===== src/rtl/pf_ddr4_pll_phase_ctrl.sv =====
// rtl/pf_ddr4_pll_phase_ctrl.sv - DDR4 PLL dynamic phase-adjust sequencer
//
// Turns one "move output X by N steps in direction D" request into timed
// PHASE_ROTATE pulses followed by a LOAD_PHASE_N strobe. It also sequences
// PLL power-down and lock acquisition.
//
// Ports:
//   clk, reset                  system clock, synchronous active-high reset
//   req_valid/req_ready         request handshake (ready only when idle and locked)
//   req_sel, req_dir, req_steps output select (3 illegal), direction, step count
//   done, err                   single-cycle completion / error pulses
//   locked                      synchronised PLL lock status
//   pll_lock                    asynchronous lock input from the PLL
//   pll_powerdown_n             PLL power-down control (active low)
//   phase_out{0,2,3}_sel        one-hot output select to the PLL
//   phase_direction             1 = advance, 0 = retard
//   phase_rotate                one pulse per phase step
//   load_phase_n                active-low phase load strobe
//   phase_pos_out{0,2,3}        net signed step count per output, present only
//                               when PHASE_POS_TRACK_EN is defined
//
// Build option: PHASE_POS_TRACK_EN

module pf_ddr4_pll_phase_ctrl #(
    parameter int PD_CYC       = 16,
    parameter int LOCK_TIMEOUT = 4096,
    parameter int SETUP_CYC    = 2,
    parameter int ROT_HI_CYC   = 2,
    parameter int ROT_LO_CYC   = 4,
    parameter int LOAD_CYC     = 2
) (
    input  logic       clk,
    input  logic       reset,
    input  logic       req_valid,
    output logic       req_ready,
    input  logic [1:0] req_sel,
    input  logic       req_dir,
    input  logic [7:0] req_steps,
    output logic       done,
    output logic       err,
    output logic       locked,
    input  logic       pll_lock,
    output logic       pll_powerdown_n,
    output logic       phase_out0_sel,
    output logic       phase_out2_sel,
    output logic       phase_out3_sel,
    output logic       phase_direction,
    output logic       phase_rotate,
    output logic       load_phase_n
`ifdef PHASE_POS_TRACK_EN
    ,
    output logic [7:0] phase_pos_out0,
    output logic [7:0] phase_pos_out2,
    output logic [7:0] phase_pos_out3
`endif
);

    // One shared phase counter, wide enough for the longest timed phase.
    localparam int MAX_AB = (PD_CYC > LOCK_TIMEOUT) ? PD_CYC : LOCK_TIMEOUT;
    localparam int MAX_CD = (SETUP_CYC > LOAD_CYC) ? SETUP_CYC : LOAD_CYC;
    localparam int MAX_EF = (ROT_HI_CYC > ROT_LO_CYC) ? ROT_HI_CYC : ROT_LO_CYC;
    localparam int MAX_GH = (MAX_CD > MAX_EF) ? MAX_CD : MAX_EF;
    localparam int MAXC   = (MAX_AB > MAX_GH) ? MAX_AB : MAX_GH;
    localparam int CW     = (MAXC > 2) ? $clog2(MAXC) : 1;

    localparam logic [CW-1:0] PD_LAST    = CW'(PD_CYC - 1);
    localparam logic [CW-1:0] LOCK_LAST  = CW'(LOCK_TIMEOUT - 1);
    localparam logic [CW-1:0] SETUP_LAST = CW'(SETUP_CYC - 1);
    localparam logic [CW-1:0] HI_LAST    = CW'(ROT_HI_CYC - 1);
    localparam logic [CW-1:0] LO_LAST    = CW'(ROT_LO_CYC - 1);
    localparam logic [CW-1:0] LOAD_LAST  = CW'(LOAD_CYC - 1);

    typedef enum logic [2:0] {
        S_PWRDN,
        S_WAIT_LOCK,
        S_IDLE,
        S_SETUP,
        S_ROT_HI,
        S_ROT_LO,
        S_LOAD
    } state_t;

    state_t        state_q, state_d;
    logic [CW-1:0] cnt_q, cnt_d;
    logic [7:0]    steps_q, steps_d;
    logic [1:0]    sel_lat_q, sel_lat_d;
    logic          dir_lat_q, dir_lat_d;
    logic          sync1_q, sync1_d;
    logic          locked_q, locked_d;
    logic          ready_q, ready_d;
    logic          done_pend_q, done_pend_d;
    logic          err_pend_q, err_pend_d;
    logic          done_q, done_d;
    logic          err_q, err_d;
    logic          pd_n_q, pd_n_d;
    logic [2:0]    sel_oh_q, sel_oh_d;
    logic          dir_q, dir_d;
    logic          rot_q, rot_d;
    logic          load_n_q, load_n_d;
`ifdef PHASE_POS_TRACK_EN
    logic [7:0]    pos0_q, pos0_d;
    logic [7:0]    pos2_q, pos2_d;
    logic [7:0]    pos3_q, pos3_d;
    logic [7:0]    pos_inc;
`endif

    logic accept;
    logic in_move;
    logic abort;
    logic move_drive;

    always_comb begin
        state_d     = state_q;
        cnt_d       = cnt_q;
        steps_d     = steps_q;
        sel_lat_d   = sel_lat_q;
        dir_lat_d   = dir_lat_q;
        done_pend_d = 1'b0;
        err_pend_d  = 1'b0;
        // Completion and illegal-request events are reported one cycle later.
        done_d      = done_pend_q;
        err_d       = err_pend_q;
`ifdef PHASE_POS_TRACK_EN
        pos0_d  = pos0_q;
        pos2_d  = pos2_q;
        pos3_d  = pos3_q;
        pos_inc = dir_lat_q ? 8'd1 : 8'hFF;
`endif

        accept  = req_valid && ready_q;
        in_move = (state_q == S_SETUP) || (state_q == S_ROT_HI) ||
                  (state_q == S_ROT_LO) || (state_q == S_LOAD);
        abort   = in_move && !locked_q;

        if (abort) begin
            state_d = S_WAIT_LOCK;
            cnt_d   = '0;
            err_d   = 1'b1;
        end else begin
            case (state_q)
                S_PWRDN: begin
                    if (cnt_q == PD_LAST) begin
                        state_d = S_WAIT_LOCK;
                        cnt_d   = '0;
                    end else begin
                        cnt_d = cnt_q + 1'b1;
                    end
                end
                S_WAIT_LOCK: begin
                    if (locked_q) begin
                        state_d = S_IDLE;
                        cnt_d   = '0;
                    end else if (cnt_q == LOCK_LAST) begin
                        state_d = S_PWRDN;
                        cnt_d   = '0;
                        err_d   = 1'b1;
                    end else begin
                        cnt_d = cnt_q + 1'b1;
                    end
                end
                S_IDLE: begin
                    if (!locked_q) begin
                        state_d = S_WAIT_LOCK;
                        cnt_d   = '0;
                    end else if (accept) begin
                        if (req_sel == 2'd3) begin
                            err_pend_d = 1'b1;
                        end else if (req_steps == 8'd0) begin
                            done_pend_d = 1'b1;
                        end else begin
                            state_d   = S_SETUP;
                            cnt_d     = '0;
                            sel_lat_d = req_sel;
                            dir_lat_d = req_dir;
                            steps_d   = req_steps;
                        end
                    end
                end
                S_SETUP: begin
                    if (cnt_q == SETUP_LAST) begin
                        state_d = S_ROT_HI;
                        cnt_d   = '0;
                    end else begin
                        cnt_d = cnt_q + 1'b1;
                    end
                end
                S_ROT_HI: begin
                    if (cnt_q == HI_LAST) begin
                        state_d = S_ROT_LO;
                        cnt_d   = '0;
                    end else begin
                        cnt_d = cnt_q + 1'b1;
                    end
                end
                S_ROT_LO: begin
                    if (cnt_q == LO_LAST) begin
                        // A step is counted as taken only at the end of its low time.
                        steps_d = steps_q - 1'b1;
                        cnt_d   = '0;
                        state_d = (steps_q == 8'd1) ? S_LOAD : S_ROT_HI;
`ifdef PHASE_POS_TRACK_EN
                        case (sel_lat_q)
                            2'd0:    pos0_d = pos0_q + pos_inc;
                            2'd1:    pos2_d = pos2_q + pos_inc;
                            default: pos3_d = pos3_q + pos_inc;
                        endcase
`endif
                    end else begin
                        cnt_d = cnt_q + 1'b1;
                    end
                end
                S_LOAD: begin
                    if (cnt_q == LOAD_LAST) begin
                        state_d     = S_IDLE;
                        cnt_d       = '0;
                        done_pend_d = 1'b1;
                    end else begin
                        cnt_d = cnt_q + 1'b1;
                    end
                end
                default: begin
                    state_d = S_PWRDN;
                    cnt_d   = '0;
                end
            endcase
        end

`ifdef PHASE_POS_TRACK_EN
        if ((state_d == S_PWRDN) && (state_q != S_PWRDN)) begin
            pos0_d = 8'd0;
            pos2_d = 8'd0;
            pos3_d = 8'd0;
        end
`endif

        sync1_d  = pll_lock;
        locked_d = sync1_q;
        // Ready tracks the same synchroniser stage as locked so both drop together.
        ready_d  = (state_d == S_IDLE) && sync1_q;
        pd_n_d   = (state_d != S_PWRDN);

        // Pin outputs follow the current state one cycle behind, which gives
        // the select/direction lines their lead over the first rotate pulse.
        move_drive = in_move && !abort;
        sel_oh_d   = 3'b000;
        if (move_drive) begin
            case (sel_lat_q)
                2'd0:    sel_oh_d = 3'b001;
                2'd1:    sel_oh_d = 3'b010;
                default: sel_oh_d = 3'b100;
            endcase
        end
        dir_d    = move_drive && dir_lat_q;
        rot_d    = (state_q == S_ROT_HI) && !abort;
        load_n_d = !((state_q == S_LOAD) && !abort);
    end

    always_ff @(posedge clk) begin
        if (reset) begin
            state_q     <= S_PWRDN;
            cnt_q       <= '0;
            steps_q     <= 8'd0;
            sel_lat_q   <= 2'd0;
            dir_lat_q   <= 1'b0;
            sync1_q     <= 1'b0;
            locked_q    <= 1'b0;
            ready_q     <= 1'b0;
            done_pend_q <= 1'b0;
            err_pend_q  <= 1'b0;
            done_q      <= 1'b0;
            err_q       <= 1'b0;
            pd_n_q      <= 1'b0;
            sel_oh_q    <= 3'b000;
            dir_q       <= 1'b0;
            rot_q       <= 1'b0;
            load_n_q    <= 1'b1;
`ifdef PHASE_POS_TRACK_EN
            pos0_q      <= 8'd0;
            pos2_q      <= 8'd0;
            pos3_q      <= 8'd0;
`endif
        end else begin
            state_q     <= state_d;
            cnt_q       <= cnt_d;
            steps_q     <= steps_d;
            sel_lat_q   <= sel_lat_d;
            dir_lat_q   <= dir_lat_d;
            sync1_q     <= sync1_d;
            locked_q    <= locked_d;
            ready_q     <= ready_d;
            done_pend_q <= done_pend_d;
            err_pend_q  <= err_pend_d;
            done_q      <= done_d;
            err_q       <= err_d;
            pd_n_q      <= pd_n_d;
            sel_oh_q    <= sel_oh_d;
            dir_q       <= dir_d;
            rot_q       <= rot_d;
            load_n_q    <= load_n_d;
`ifdef PHASE_POS_TRACK_EN
            pos0_q      <= pos0_d;
            pos2_q      <= pos2_d;
            pos3_q      <= pos3_d;
`endif
        end
    end

    assign req_ready       = ready_q;
    assign done            = done_q;
    assign err             = err_q;
    assign locked          = locked_q;
    assign pll_powerdown_n = pd_n_q;
    assign phase_out0_sel  = sel_oh_q[0];
    assign phase_out2_sel  = sel_oh_q[1];
    assign phase_out3_sel  = sel_oh_q[2];
    assign phase_direction = dir_q;
    assign phase_rotate    = rot_q;
    assign load_phase_n    = load_n_q;
`ifdef PHASE_POS_TRACK_EN
    assign phase_pos_out0  = pos0_q;
    assign phase_pos_out2  = pos2_q;
    assign phase_pos_out3  = pos3_q;
`endif

endmodule


===== config.mk =====
export PLATFORM = ihp-sg13g2
export DESIGN_NAME = pf_ddr4_pll_phase_ctrl
export DESIGN_NICKNAME = d
export VERILOG_FILES = /design/src/rtl/pf_ddr4_pll_phase_ctrl.sv
export SDC_FILE = /design/constraint.sdc
export NUM_CORES = 1
export LEC_CHECK = 0
export BUFFER_PORTS_ARGS = -buffer_cell sg13g2_buf_2
export CORE_MARGIN = 25
export CORE_UTILIZATION = 45
export CTS_CLUSTER_SIZE = 4
export DETAILED_ROUTE_END_ITERATION = 8
export GPL_TIMING_DRIVEN = 1
export HOLD_SLACK_MARGIN = 0.03
export PLACE_DENSITY = 0.74
export SYNTH_ARGS = -nofsm -noshare
export SYNTH_HDL_FRONTEND = slang
export SYNTH_SLANG_ARGS = --single-unit

===== constraint.sdc =====
create_clock -name clk -period 1.6 [get_ports clk]
set_input_delay 0.24 -clock clk [delete_from_list [all_inputs] [get_ports clk]]
set_output_delay 0.24 -clock clk [all_outputs]
set_load 0.005 [all_outputs]

Word-level counts from Yosys, hierarchy flattened --
Cells that the tools add are included.
Word-level totals: register bits after elaboration 40, word-level logic and storage cells 115
Operators by class: add/subtract/negate cells 2, eq/ne operators 22, multiplexer cells 42, bitwise logic cells 7, reduce and logical (&&, ||, !) cells 25
Operators with widths (number):
- 12-bit two-way mux | 9
- 12-bit one-hot mux with 5 select lines | 1
- 8-bit two-way mux | 5
- 3-bit two-way mux | 12
- 3-bit one-hot mux with 7 select lines | 1
- 8-bit one-hot mux with 2 select lines | 1
- 12-bit by 1-bit adder with 12-bit output, second input constant | 1
- 12-bit by 1-bit equality test with 1-bit output, second input constant | 1
- 12-bit equality test, second input constant | 1
- 12-bit by 2-bit equality test with 1-bit output, second input constant | 1
- 12-bit by 4-bit equality test with 1-bit output, second input constant | 1
- 1-bit two-way mux | 10
- 3-bit by 2-bit equality test with 1-bit output, second input constant | 3
- 3-bit equality test, second input constant | 3
- 3-bit != test, second input constant | 3
- 8-bit by 1-bit equality test with 1-bit output, second input constant | 1
- 8-bit zero test | 1
- 2-bit != test, second input constant | 4
- 8-bit by 1-bit subtractor with 8-bit output, second input constant | 1
- 1-bit logical AND | 7
- 1-bit NOT | 7
- 7-bit AND reduction | 1
- 3-bit one-hot mux with 2 select lines | 1
- 6-bit AND reduction | 1
- other kinds (16) | 21

Longest topological paths before layout --
Gate-level depths: netlist of the first run.
depth in word-level cells 9, mapped depth 8, gate-level depth less buffers 6

Least setup slack after synthesis of the first run --
OpenSTA, ideal clock, no wires.
path kind reg2reg, from reg cnt_q[7], to reg pd_n_q (netlist: pll_powerdown_n), arrival time 1.187 ns, data required time 1.479 ns, path slack 0.291 ns, stages on the path, launching flop included 8, period minus slack after synthesis 1.309 ns, cells stage by stage dfrbpq_1 > or4_1 > or4_1 > a22oi_1 > buf_4 > and4_1 > nor2_2 > or3_1
Between the ends: word-level cells in the longest chain between the ends 6, elaborated cells on any way between the ends 14
Ends and longest elaborated chain:
- start: declaration | RTL line 84 | logic [CW-1:0] cnt_q, cnt_d;
- start signal: assignment | RTL line 284 | cnt_q <= cnt_d;
- 12-bit equality test | RTL line 153 | end else if (cnt_q == LOCK_LAST) begin
- 3-bit two-way mux | RTL line 153
- 3-bit two-way mux | RTL line 150 | if (locked_q) begin
- 3-bit one-hot mux with 7 select lines * | RTL line 140 | case (state_q)
- 3-bit two-way mux * | RTL line 135 | if (abort) begin
- 3-bit nonzero test * | RTL line 240 | pd_n_d = (state_d != S_PWRDN);
- end signal: assignment | RTL line 295 | pd_n_q <= pd_n_d;
- end: declaration | RTL line 95 | logic pd_n_q, pd_n_d;
Mark *: on every way between the ends. The rest lies on a longest branch, timed or not. A chain may end at the register's enable or synchronous reset.

Final worst setup path of the first run --
from reg cnt_q[7], to reg ready_q (netlist: req_ready)
Between the ends: word-level cells in the longest chain between the ends 7, elaborated cells on any way between the ends 15
Ends and longest elaborated chain:
- 12-bit equality test | RTL line 153
- 3-bit two-way mux | RTL line 153
- 3-bit two-way mux | RTL line 150
- 3-bit one-hot mux with 7 select lines * | RTL line 140
- 3-bit two-way mux * | RTL line 135
- 3-bit by 2-bit equality test with 1-bit output * | RTL line 239 | ready_d = (state_d == S_IDLE) && sync1_q;
- 1-bit logical AND * | RTL line 239
- end signal: assignment | RTL line 290 | ready_q <= ready_d;
- end: declaration | RTL line 90 | logic ready_q, ready_d;
Marks and branches as above.

==> results.py, run 1 <==
metrics = {
    "layout": {
        "finalNonFillerCells": 346,
        "antenna_cells": 0,
        "layout.nets": 363,
        "fin_area_sq_mm": 0.004779,
        "syn_to_final_growth_pct": 16.14,
        "fillers": 501,
        "drive_gt1_frac": 0.1127,
    },
    "logic_synthesis": {
        "seq_area_frac_synth": 0.4762,
        "syn_area_sq_mm": 0.004115,
        "synth_top_area_cell": "dfrbpq_1",
        "ys_ff_latch": 40,
        "synthTopCellsByArea": "dfrbpq_1 48%, nor2_1 4.9%, o21ai_1 4.6%",
        "yosys_warnings": 1,
        "synth_ff_type": "dfrbpq_1",
        "syn_avg_cell_area_sq_um": 15.35,
        "synth_most_common_cell": "dfrbpq_1",
        "ys_types": 33,
        "ys_top_cells_by_count": "40 x dfrbpq_1, 28 x nor2_1, 22 x nand2_1, 21 x o21ai_1, 19 x a21oi_1",
        "synth_top_cell_area_share": 0.4762,
        "syn_inst": 268,
    },
    "die": {
        "tap_cells": 0,
        "io_pins": 26,
        "fp.dieArea_sq_mm": 0.02121,
        "rows": 24,
        "start_util": 0.4773,
        "die_w_microns": 145.6,
        "core-area_sq_mm": 0.008622,
        "dieHeight_microns": 145.6,
    },
    "timing": {
        "fin_ws_ps": 171.5,
        "rsz0062_at_grt": "no",
        "min_period_ps": 1429,
        "finalHoldViolCount": 0,
        "fmax_mhz": 700.0,
        "period_share": 0.8928,
        "fin_tns_setup_ps": 0,
        "finalSetupViolations": 0,
        "skew_ps": 7.674,
        "drv_fanout": 0,
        "max_slew_margin": 0.8641,
        "worst-slew-pin-transition_ps": 340.9,
        "timing.final.max_slew_violations": 0,
    },
    "clock_network": {
        "clockBufferDepth": 2,
        "numCtsBuffers": 9,
        "cts_sinks": 40,
        "cts_resized": 0,
        "htreeDepth": 3,
        "postCtsHoldBufs": 0,
        "clk_pin_slew_ps": 40,
        "worstSkewPairLatency_ps": 230,
        "cts-root-buf": "buf_4",
        "tritoncts": "done",
        "cts_setup_buffers": 0,
    },
    "drt": {
        "ant_nets": 0,
        "avgViaCountPerCell": 6.040,
        "wire_per_inst_microns": 21.62,
        "dr.pass1.iters": 4,
        "drc_errors": 0,
        "routed_wl_mm": 7.481,
        "vias": 2090,
        "drtIter0Drc": 164,
    },
    "grt": {
        "grt_pass1_vias": 2069,
        "grt_pass1_wl_mm": 12.21,
        "antenna_found_initial": 0,
        "grt_overflow_total": 0,
        "grt_usage": 0.05020,
        "grt_max_degree": 9,
    },
    "placed_design": {
        "port-buffer-count": 25,
        "dp_slack_ps": 140.5,
        "gp_congestion": 0.5200,
        "dpl_cell_area_sq_mm": 0.004648,
        "place_hpwl_mm": 5.957,
        "place_inst": 337,
    },
    "flow_run": {
        "maxCapViolations": 0,
    },
    "power": {
        "finalPower_mw": 1.851,
        "power_density_mw_per_mm2": 387.4,
        "leakage_nw": 254.5,
        "vdd_drop_max_mv": 4.505,
    },
    "critical_path": {
        "cp-end-kind": "flop",
        "cp_max_fo": 5,
        "r2r_start": "cnt_q[7]$_SDFFE_PP0P_",
        "r2r_slack_ps": 170,
        "r2r_end": "req_ready$_SDFF_PP0_",
        "cp.arrival_ps": 1530,
        "timing.setup.critical_path_class": "reg2reg",
        "crit_path_start": "cnt_q[7]$_SDFFE_PP0P_",
        "critPathRequiredTime_ps": 1710,
        "cp-start-kind": "flop",
        "worst_r2r_path_depth": 6,
    },
    "worst_hold_path": {
        "hold_class": "in2reg",
        "min_from": "pll_lock",
        "hold_end": "locked_d$_SDFF_PP0_",
        "hold_depth": 2,
    },
    "run_status": {
        "run_status": "completed",
    },
}
-- registers in the layout, indices dropped and copies added (netlist names), 2 cells and up --
name	cells
sel_oh_q	3
state_q	3
steps_q	8
sel_lat_q	2
cnt_q	12
-- power breakdown --
group,total (mW),internal (mW),switching (mW)
combinational,0.0650,0.0248,0.0402
sequential,1.36,1.35,0.00642
clock,0.426,0.206,0.220
total,1.85,1.58,0.267
-- metal layers --
layer	share of wire	global-route usage	routed length, microns	vias up
Metal1	-	-	-	1089
Metal2	0.51	0.1261	3846	940
Metal3	0.43	0.07804	3251	61
Metal4	0.051	0.002347	383	0
Metal5	0	0	0	-
-- worst max-delay path by stage --
stage	end	slack, ps	cells past startpoint
after floorplan	pll_powerdown_n$_SDFF_PP0_	290	7
after global placement	cnt_q[1]$_SDFFE_PP0P_	150	8
after detailed placement	cnt_q[1]$_SDFFE_PP0P_	140	8
after CTS	req_ready$_SDFF_PP0_	170	6
after global routing	steps_q[4]$_SDFFE_PP0P_	70	8
final	req_ready$_SDFF_PP0_	170	6
-- per-stage QoR --
step | hold WS [ps] | util
after global routing | 145.2 | 0.5543
after floorplan | 246.4 | -
final | 168.1 | 0.5543
after CTS | 155.9 | 0.5543
after detailed placement | 257.9 | 0.5391
after global placement | 250.9 | 0.5391
-- kinds of logic (layout without fill, tap and decap cells) --
family / Yosys count / in the layout / share of synthesized area
compound gates: 56 / 56 / 0.1326
buf+inv: 25 / 64 / 0.04145
simple gates: 133 / 133 / 0.3003
flops: 40 / 40 / 0.4762
mux: 2 / 2 / 0.008819
other cells: 1 / 40 / 0.001764
xor+xnor: 11 / 11 / 0.03880
-- final cells by class --
class,count,area [sq um],share of cell area
clock buffers,9,130.6,0.02733
tie cells,40,290.3,0.06074
repair buffers,42,350.2,0.07327
inverters,13,70.76,0.01481
flip-flops and latches,40,1960,0.4100
multi-input cells,202,1978,0.4138
-- worst max-delay path: stages (launching register included) --
cell	delay, ps
dfrbpq_1	220
or4_1	280
or2_1	170
nor2_1	100
nand4_1	160
a21oi_1	170
and4_1	210
-- cell usage in the layout (no fill, tap or decap), drive strengths merged --
| cell | netlist | final |
|---|---|---|
| and4 | 4 | 4 |
| o21ai | 21 | 21 |
| a21o | 3 | 3 |
| nand3 | 4 | 4 |
| nor4 | 9 | 9 |
| inv | 13 | 13 |
| dfrbpq | 40 | 40 |
| tiehi | 1 | 40 |
| nand3b | 1 | 1 |
| a221oi | 1 | 1 |
| mux2 | 2 | 2 |
| nor3 | 17 | 17 |
| nand2 | 22 | 22 |
| nand4 | 7 | 7 |
| a22oi | 12 | 12 |
| nor2b | 7 | 7 |
| and3 | 4 | 4 |
| a21oi | 19 | 19 |
| and2 | 8 | 8 |
| or3 | 1 | 1 |
| buf | 12 | 51 |
| nand2b | 9 | 9 |
| or4 | 4 | 4 |
| nor2 | 29 | 29 |
| or2 | 7 | 7 |
| xnor2 | 11 | 11 |
Note: power is estimated with default switching activity, not from simulation.
==> inputs of run 2 (changes only) <==
--- a/config.mk
+++ b/config.mk
@@ -6,13 +6,15 @@
 export NUM_CORES = 1
 export LEC_CHECK = 0
 export BUFFER_PORTS_ARGS = -buffer_cell sg13g2_buf_2
+export CELL_PAD_IN_SITES_DETAIL_PLACEMENT = 0
+export CELL_PAD_IN_SITES_GLOBAL_PLACEMENT = 1
 export CORE_MARGIN = 25
 export CORE_UTILIZATION = 45
 export CTS_CLUSTER_SIZE = 4
 export DETAILED_ROUTE_END_ITERATION = 8
 export GPL_TIMING_DRIVEN = 1
 export HOLD_SLACK_MARGIN = 0.03
-export PLACE_DENSITY = 0.74
+export PLACE_DENSITY = 0.88
 export SYNTH_ARGS = -nofsm -noshare
 export SYNTH_HDL_FRONTEND = slang
 export SYNTH_SLANG_ARGS = --single-unit
==> run 2 against run 1 <==
Clock skew down 1.1 ps. Combinational power decreased by 0.6%. Largest cell class unchanged. Sequential power about the same. Final area did not move. Wire length grew 3.2%. Global-route usage increased by 0.18 points. Clock power hardly changed. Maximum frequency down 2.2%.
==> results.py, run 2 (synthesized netlist as in run 1, its figures left out) <==
metrics = {
    "clock_network": {
        "clk_pin_slew_ps": 40,
        "tritoncts": "done",
        "numCtsBuffers": 9,
        "cts_resized": 0,
        "cts_sinks": 40,
        "cts_setup_buffers": 0,
        "cts-root-buf": "buf_4",
        "postCtsHoldBufs": 0,
        "worstSkewPairLatency_ps": 230,
        "htreeDepth": 3,
        "clockBufferDepth": 2,
    },
    "grt": {
        "grt_pass1_vias": 2141,
        "antenna_found_initial": 0,
        "grt_overflow_total": 0,
        "grt_pass1_wl_mm": 12.66,
        "grt_usage": 0.05197,
        "grt_max_degree": 9,
    },
    "timing": {
        "period_share": 0.9126,
        "max_slew_margin": 0.8741,
        "fin_hold_ws_ps": 172.9,
        "finalHoldViolCount": 0,
        "rsz0062_at_grt": "no",
        "min_period_ps": 1460,
        "drv_fanout": 0,
        "skew_ps": 6.586,
        "fmax_mhz": 684.9,
        "fin_tns_setup_ps": 0,
        "finalSetupViolations": 0,
        "worst-slew-pin-transition_ps": 315.6,
        "timing.final.max_slew_violations": 0,
    },
    "die": {
        "rows": 24,
        "die_w_microns": 145.6,
        "fp.dieArea_sq_mm": 0.02121,
        "tap_cells": 0,
        "core-area_sq_mm": 0.008622,
        "io_pins": 26,
        "start_util": 0.4773,
        "dieHeight_microns": 145.6,
    },
    "critical_path": {
        "cp-end-kind": "flop",
        "r2r_slack_ps": 140,
        "cp_max_fo": 8,
        "crit_path_start": "cnt_q[7]$_SDFFE_PP0P_",
        "worst_r2r_path_depth": 7,
        "r2r_end": "steps_q[3]$_SDFFE_PP0P_",
        "cp-start-kind": "flop",
        "critPathRequiredTime_ps": 1710,
        "r2r_start": "cnt_q[7]$_SDFFE_PP0P_",
        "timing.setup.critical_path_class": "reg2reg",
        "cp.arrival_ps": 1570,
    },
    "placed_design": {
        "port-buffer-count": 25,
        "dpl_cell_area_sq_mm": 0.004648,
        "gp_congestion": 0.4999,
        "place_hpwl_mm": 6.046,
    },
    "drt": {
        "drc_errors": 0,
        "drtIter0Drc": 120,
        "wire_per_inst_microns": 22.32,
        "ant_nets": 0,
        "dr.pass1.iters": 4,
        "routed_wl_mm": 7.724,
        "avgViaCountPerCell": 5.934,
        "vias": 2053,
    },
    "power": {
        "p_clk_frac": 0.229,
        "combPwrFrac": 0.035,
        "swShare": 0.1423,
        "power_density_mw_per_mm2": 386.5,
        "p_int_mw": 1.584,
        "leakage_nw": 254.1,
        "vdd_drop_max_mv": 2.238,
        "p_switching_mw": 0.2629,
        "p_seq_frac": 0.736,
    },
    "run_status": {
        "run_status": "completed",
    },
    "layout": {
        "fillers": 499,
        "antenna_cells": 0,
        "layout.nets": 363,
        "drive_gt1_frac": 0.1127,
        "final_cell_mix": "40 x dfrbpq_1, 40 x tiehi, 28 x nor2_1",
        "syn_to_final_growth_pct": 16.14,
        "largest_reg_flops": 12,
        "reg.largest.list": "cnt_q: 12 flops, steps_q: 8 flops",
        "final_util": 0.5543,
        "largest-register": "cnt_q",
        "fin_area_sq_mm": 0.004779,
    },
    "flow_run": {
        "maxCapViolations": 0,
    },
    "worst_hold_path": {
        "hold_class": "in2reg",
        "min_from": "pll_lock",
        "hold_depth": 2,
        "hold_end": "locked_d$_SDFF_PP0_",
    },
}
run 2: how the worst max path moves through the flow:
stage / endpoint / slack (ps)
global placement: cnt_q[10]$_SDFFE_PP0P_ / 150
floorplan: pll_powerdown_n$_SDFF_PP0_ / 290
global route: steps_q[4]$_SDFFE_PP0P_ / 30
CTS: steps_q[3]$_SDFFE_PP0P_ / 160
finish: steps_q[3]$_SDFFE_PP0P_ / 140
detailed placement: cnt_q[0]$_SDFFE_PP0P_ / 40
run 2: worst max-delay path, cell delays in order (launching register included):
cell and delay, ps:
dfrbpq_1 220, or4_1 280, or4_1 230, a22oi_1 170, buf_1 220, o21ai_1 90
a22oi_1 90, nor2_1 40
run 2: routing by layer:
metal	global-route usage	vias up	wire length, microns
Metal5	0	-	5
Metal4	0.0002134	2	177
Metal3	0.08543	39	3530
Metal1	-	1089	-
Metal2	0.1267	923	4010
run 2: area by class of cell:
class / instances / area, sq um / share of cell area
clock buffers: 9 / 130.6 / 0.02733
flip-flops and latches: 40 / 1960 / 0.4100
multi-input cells: 202 / 1978 / 0.4138
repair buffers: 42 / 350.2 / 0.07327
inverters: 13 / 70.76 / 0.01481
tie cells: 40 / 290.3 / 0.06074
run 2: through the flow:
stage,setup WS [ps],power (mW),std cells
after floorplan,291.3,1.413,307
after global routing,26.97,1.910,346
final,139.9,1.847,346
after global placement,151.0,1.438,337
after CTS,160.4,1.858,346
after detailed placement,35.90,1.438,337
run 2: power by group through the flow:
stage                     Sequential [mW]  Combinational (mW)  Clock, mW
final                                1.36              0.0646      0.423
after global placement               1.38              0.0620          0
after detailed placement             1.38              0.0623          0
after floorplan                      1.37              0.0384          0
after global routing                 1.36              0.0724      0.478
after CTS                            1.36              0.0626      0.436
==> inputs of run 3 (changes only) <==
==> config.mk (replaced) <==
export PLATFORM = ihp-sg13g2
export DESIGN_NAME = pf_ddr4_pll_phase_ctrl
export DESIGN_NICKNAME = d
export VERILOG_FILES = /design/src/rtl/pf_ddr4_pll_phase_ctrl.sv
export SDC_FILE = /design/constraint.sdc
export NUM_CORES = 1
export LEC_CHECK = 0
export BUFFER_PORTS_ARGS = -buffer_cell sg13g2_buf_2
export CELL_PAD_IN_SITES_DETAIL_PLACEMENT = 2
export CELL_PAD_IN_SITES_GLOBAL_PLACEMENT = 2
export CORE_MARGIN = 25
export CORE_UTILIZATION = 38
export CTS_CLUSTER_SIZE = 4
export DETAILED_ROUTE_END_ITERATION = 8
export GPL_TIMING_DRIVEN = 1
export HOLD_SLACK_MARGIN = 0.03
export PLACE_DENSITY = 0.89
export SYNTH_ARGS = -nofsm -noshare
export SYNTH_HDL_FRONTEND = slang
export SYNTH_SLANG_ARGS = --single-unit
==> run 3 against run 2 <==
First-iteration DRC count increased by 13%. Clock power about the same. Wire length is 23% higher. Sequential power about the same. Flip-flop and latch count is the same. Die area grew 12%. Combinational power grew 4.3%. Cell count shrank 0.58%. Maximum frequency grew 0.97%. Hold slack worse by 11 ps. Clock-buffer cell count unchanged. Largest cell class unchanged.
==> results.py, run 3 (synthesized netlist as in run 1, its figures left out) <==
metrics = {
    "die": {
        "start_util": 0.3907,
        "tap_cells": 0,
        "core-area_sq_mm": 0.01053,
        "die_w_microns": 154.1,
        "dieHeight_microns": 154.1,
        "fp.dieArea_sq_mm": 0.02373,
        "rows": 27,
        "io_pins": 26,
    },
    "critical_path": {
        "cp-end-kind": "flop",
        "r2r_slack_ps": 150,
        "cp_max_fo": 8,
        "critPathRequiredTime_ps": 1710,
        "crit_family": "simple AND/OR/NAND/NOR gates",
        "cpPeakStageDelay_ps": 290,
        "timing.setup.critical_path_class": "reg2reg",
        "cp_slowest_cell": "or4_1",
        "cp.arrival_ps": 1550,
        "cp_cell_sequence": "or4_1, or4_1, a22oi_1, buf_1, o21ai_1, a22oi_1, nor2_1",
        "critPathBufInv": 1,
        "cp-start-kind": "flop",
    },
    "clock_network": {
        "cts_sinks": 40,
        "tritoncts": "done",
        "clk_pin_slew_ps": 40,
        "worstSkewPairLatency_ps": 230,
        "numCtsBuffers": 9,
        "cts-root-buf": "buf_4",
        "htreeDepth": 3,
        "clockBufferDepth": 2,
        "cts_setup_buffers": 0,
    },
    "timing": {
        "min_period_ps": 1446,
        "fmax_mhz": 691.5,
        "timing.final.max_slew_violations": 0,
        "finalHoldViolCount": 0,
        "period_share": 0.9038,
        "fin_tns_setup_ps": 0,
        "max_slew_margin": 0.8553,
        "worst-slew-pin-transition_ps": 362.8,
        "finalSetupViolations": 0,
        "drv_fanout": 0,
        "skew_ps": 3.555,
        "rsz0062_at_grt": "no",
    },
    "power": {
        "p_switching_mw": 0.2639,
        "finalPower_mw": 1.849,
        "power_density_mw_per_mm2": 387.4,
        "vdd_drop_max_mv": 7.927,
        "p_clk_frac": 0.228,
        "swShare": 0.1428,
        "p_int_mw": 1.584,
        "leakage_nw": 362.9,
        "combPwrFrac": 0.036,
        "p_seq_frac": 0.736,
    },
    "grt": {
        "grt_pass1_vias": 2257,
        "grt_max_degree": 9,
        "grt_overflow_total": 0,
        "grt_usage": 0.05647,
        "antenna_found_initial": 0,
        "grt_pass1_wl_mm": 15.04,
    },
    "flow_run": {
        "maxCapViolations": 0,
    },
    "layout": {
        "antenna_cells": 0,
        "reg.largest.list": "cnt_q: 12 flops, steps_q: 8 flops",
        "largest_reg_flops": 12,
        "largest-register": "cnt_q",
        "final_cell_mix": "40 x dfrbpq_1, 40 x tiehi, 27 x nor2_1",
        "drive_gt1_frac": 0.1192,
        "syn_to_final_growth_pct": 15.96,
        "fin_area_sq_mm": 0.004772,
        "layout.nets": 361,
        "finalNonFillerCells": 344,
        "fillers": 728,
        "final_util": 0.4531,
    },
    "drt": {
        "wl_metal3_mm": 3.723,
        "drt-metal2-wl_mm": 5.450,
        "avgViaCountPerCell": 6.145,
        "routed_wl_mm": 9.505,
        "wire_per_inst_microns": 27.63,
        "drc_errors": 0,
        "ant_nets": 0,
        "routed-wl-metal4_microns": 238,
        "vias": 2114,
        "dr.pass1.iters": 4,
        "drtIter0Drc": 136,
    },
    "placed_design": {
        "place_inst": 335,
        "place_hpwl_mm": 7.621,
        "gp_congestion": 0.4876,
        "dpl_cell_area_sq_mm": 0.004634,
        "port-buffer-count": 25,
    },
    "worst_hold_path": {
        "hold_class": "in2reg",
    },
    "run_status": {
        "run_status": "completed",
    },
}
## run 3: changes by cell type in the layout (fill, tap and decap cells not counted), sizes merged
cell | before | now
buf | 51 | 49
## run 3: timing repair
| action | in CTS | in global routing |
|---|---|---|
| setup endpoints to repair | 0 | 4 |
| gates resized for setup | 0 | 2 |
| hold buffers | 0 | 0 |
| hold endpoints to repair | 0 | 0 |
## run 3: stage by stage
| step | setup WS (ps) | hold slack, ps |
|---|---|---|
| finish | 153.9 | 161.7 |
| global route | 5.812 | 132.7 |
| CTS | 86.43 | 149.0 |
| detailed placement | -14.10 | 262.4 |
| global placement | 134.3 | 251.1 |
| floorplan | 291.3 | 246.4 |
## run 3: power groups by stage
stage	sequential (mW)	clock, mW	combinational, mW
after detailed placement	1.38	0	0.0646
after CTS	1.36	0.440	0.0648
final	1.36	0.421	0.0674
after global placement	1.38	0	0.0624
after global routing	1.36	0.482	0.0757
after floorplan	1.37	0	0.0384
## run 3: per-layer routing
| metal | vias to the layer above | share of wire | track usage |
|---|---|---|---|
| Metal5 | - | 0.0099 | 0 |
| Metal2 | 999 | 0.57 | 0.1585 |
| Metal3 | 31 | 0.39 | 0.07712 |
| Metal4 | 4 | 0.025 | 0 |
| Metal1 | 1080 | - | - |
## run 3: worst paths after layout
check / startpoint / to / cells after the start
worst max-delay path: cnt_q[7]$_SDFFE_PP0P_ / steps_q[3]$_SDFFE_PP0P_ / 7
worst min-delay path: pll_lock / locked_d$_SDFF_PP0_ / 2
worst max register to register: cnt_q[7]$_SDFFE_PP0P_ / steps_q[3]$_SDFFE_PP0P_ / 7
worst min register to register: done_d$_SDFF_PP0_ / done$_SDFF_PP0_ / 1
## run 3: layout make-up
class                           instances  area (sq um)  area share
Inverter                               13         70.76     0.01483
Timing Repair Buffer                   40         335.7     0.07034
Tie cell                               40         290.3     0.06084
Multi-Input combinational cell        202          1985      0.4160
Clock buffer                            9         130.6     0.02738
Sequential cell                        40          1960      0.4106
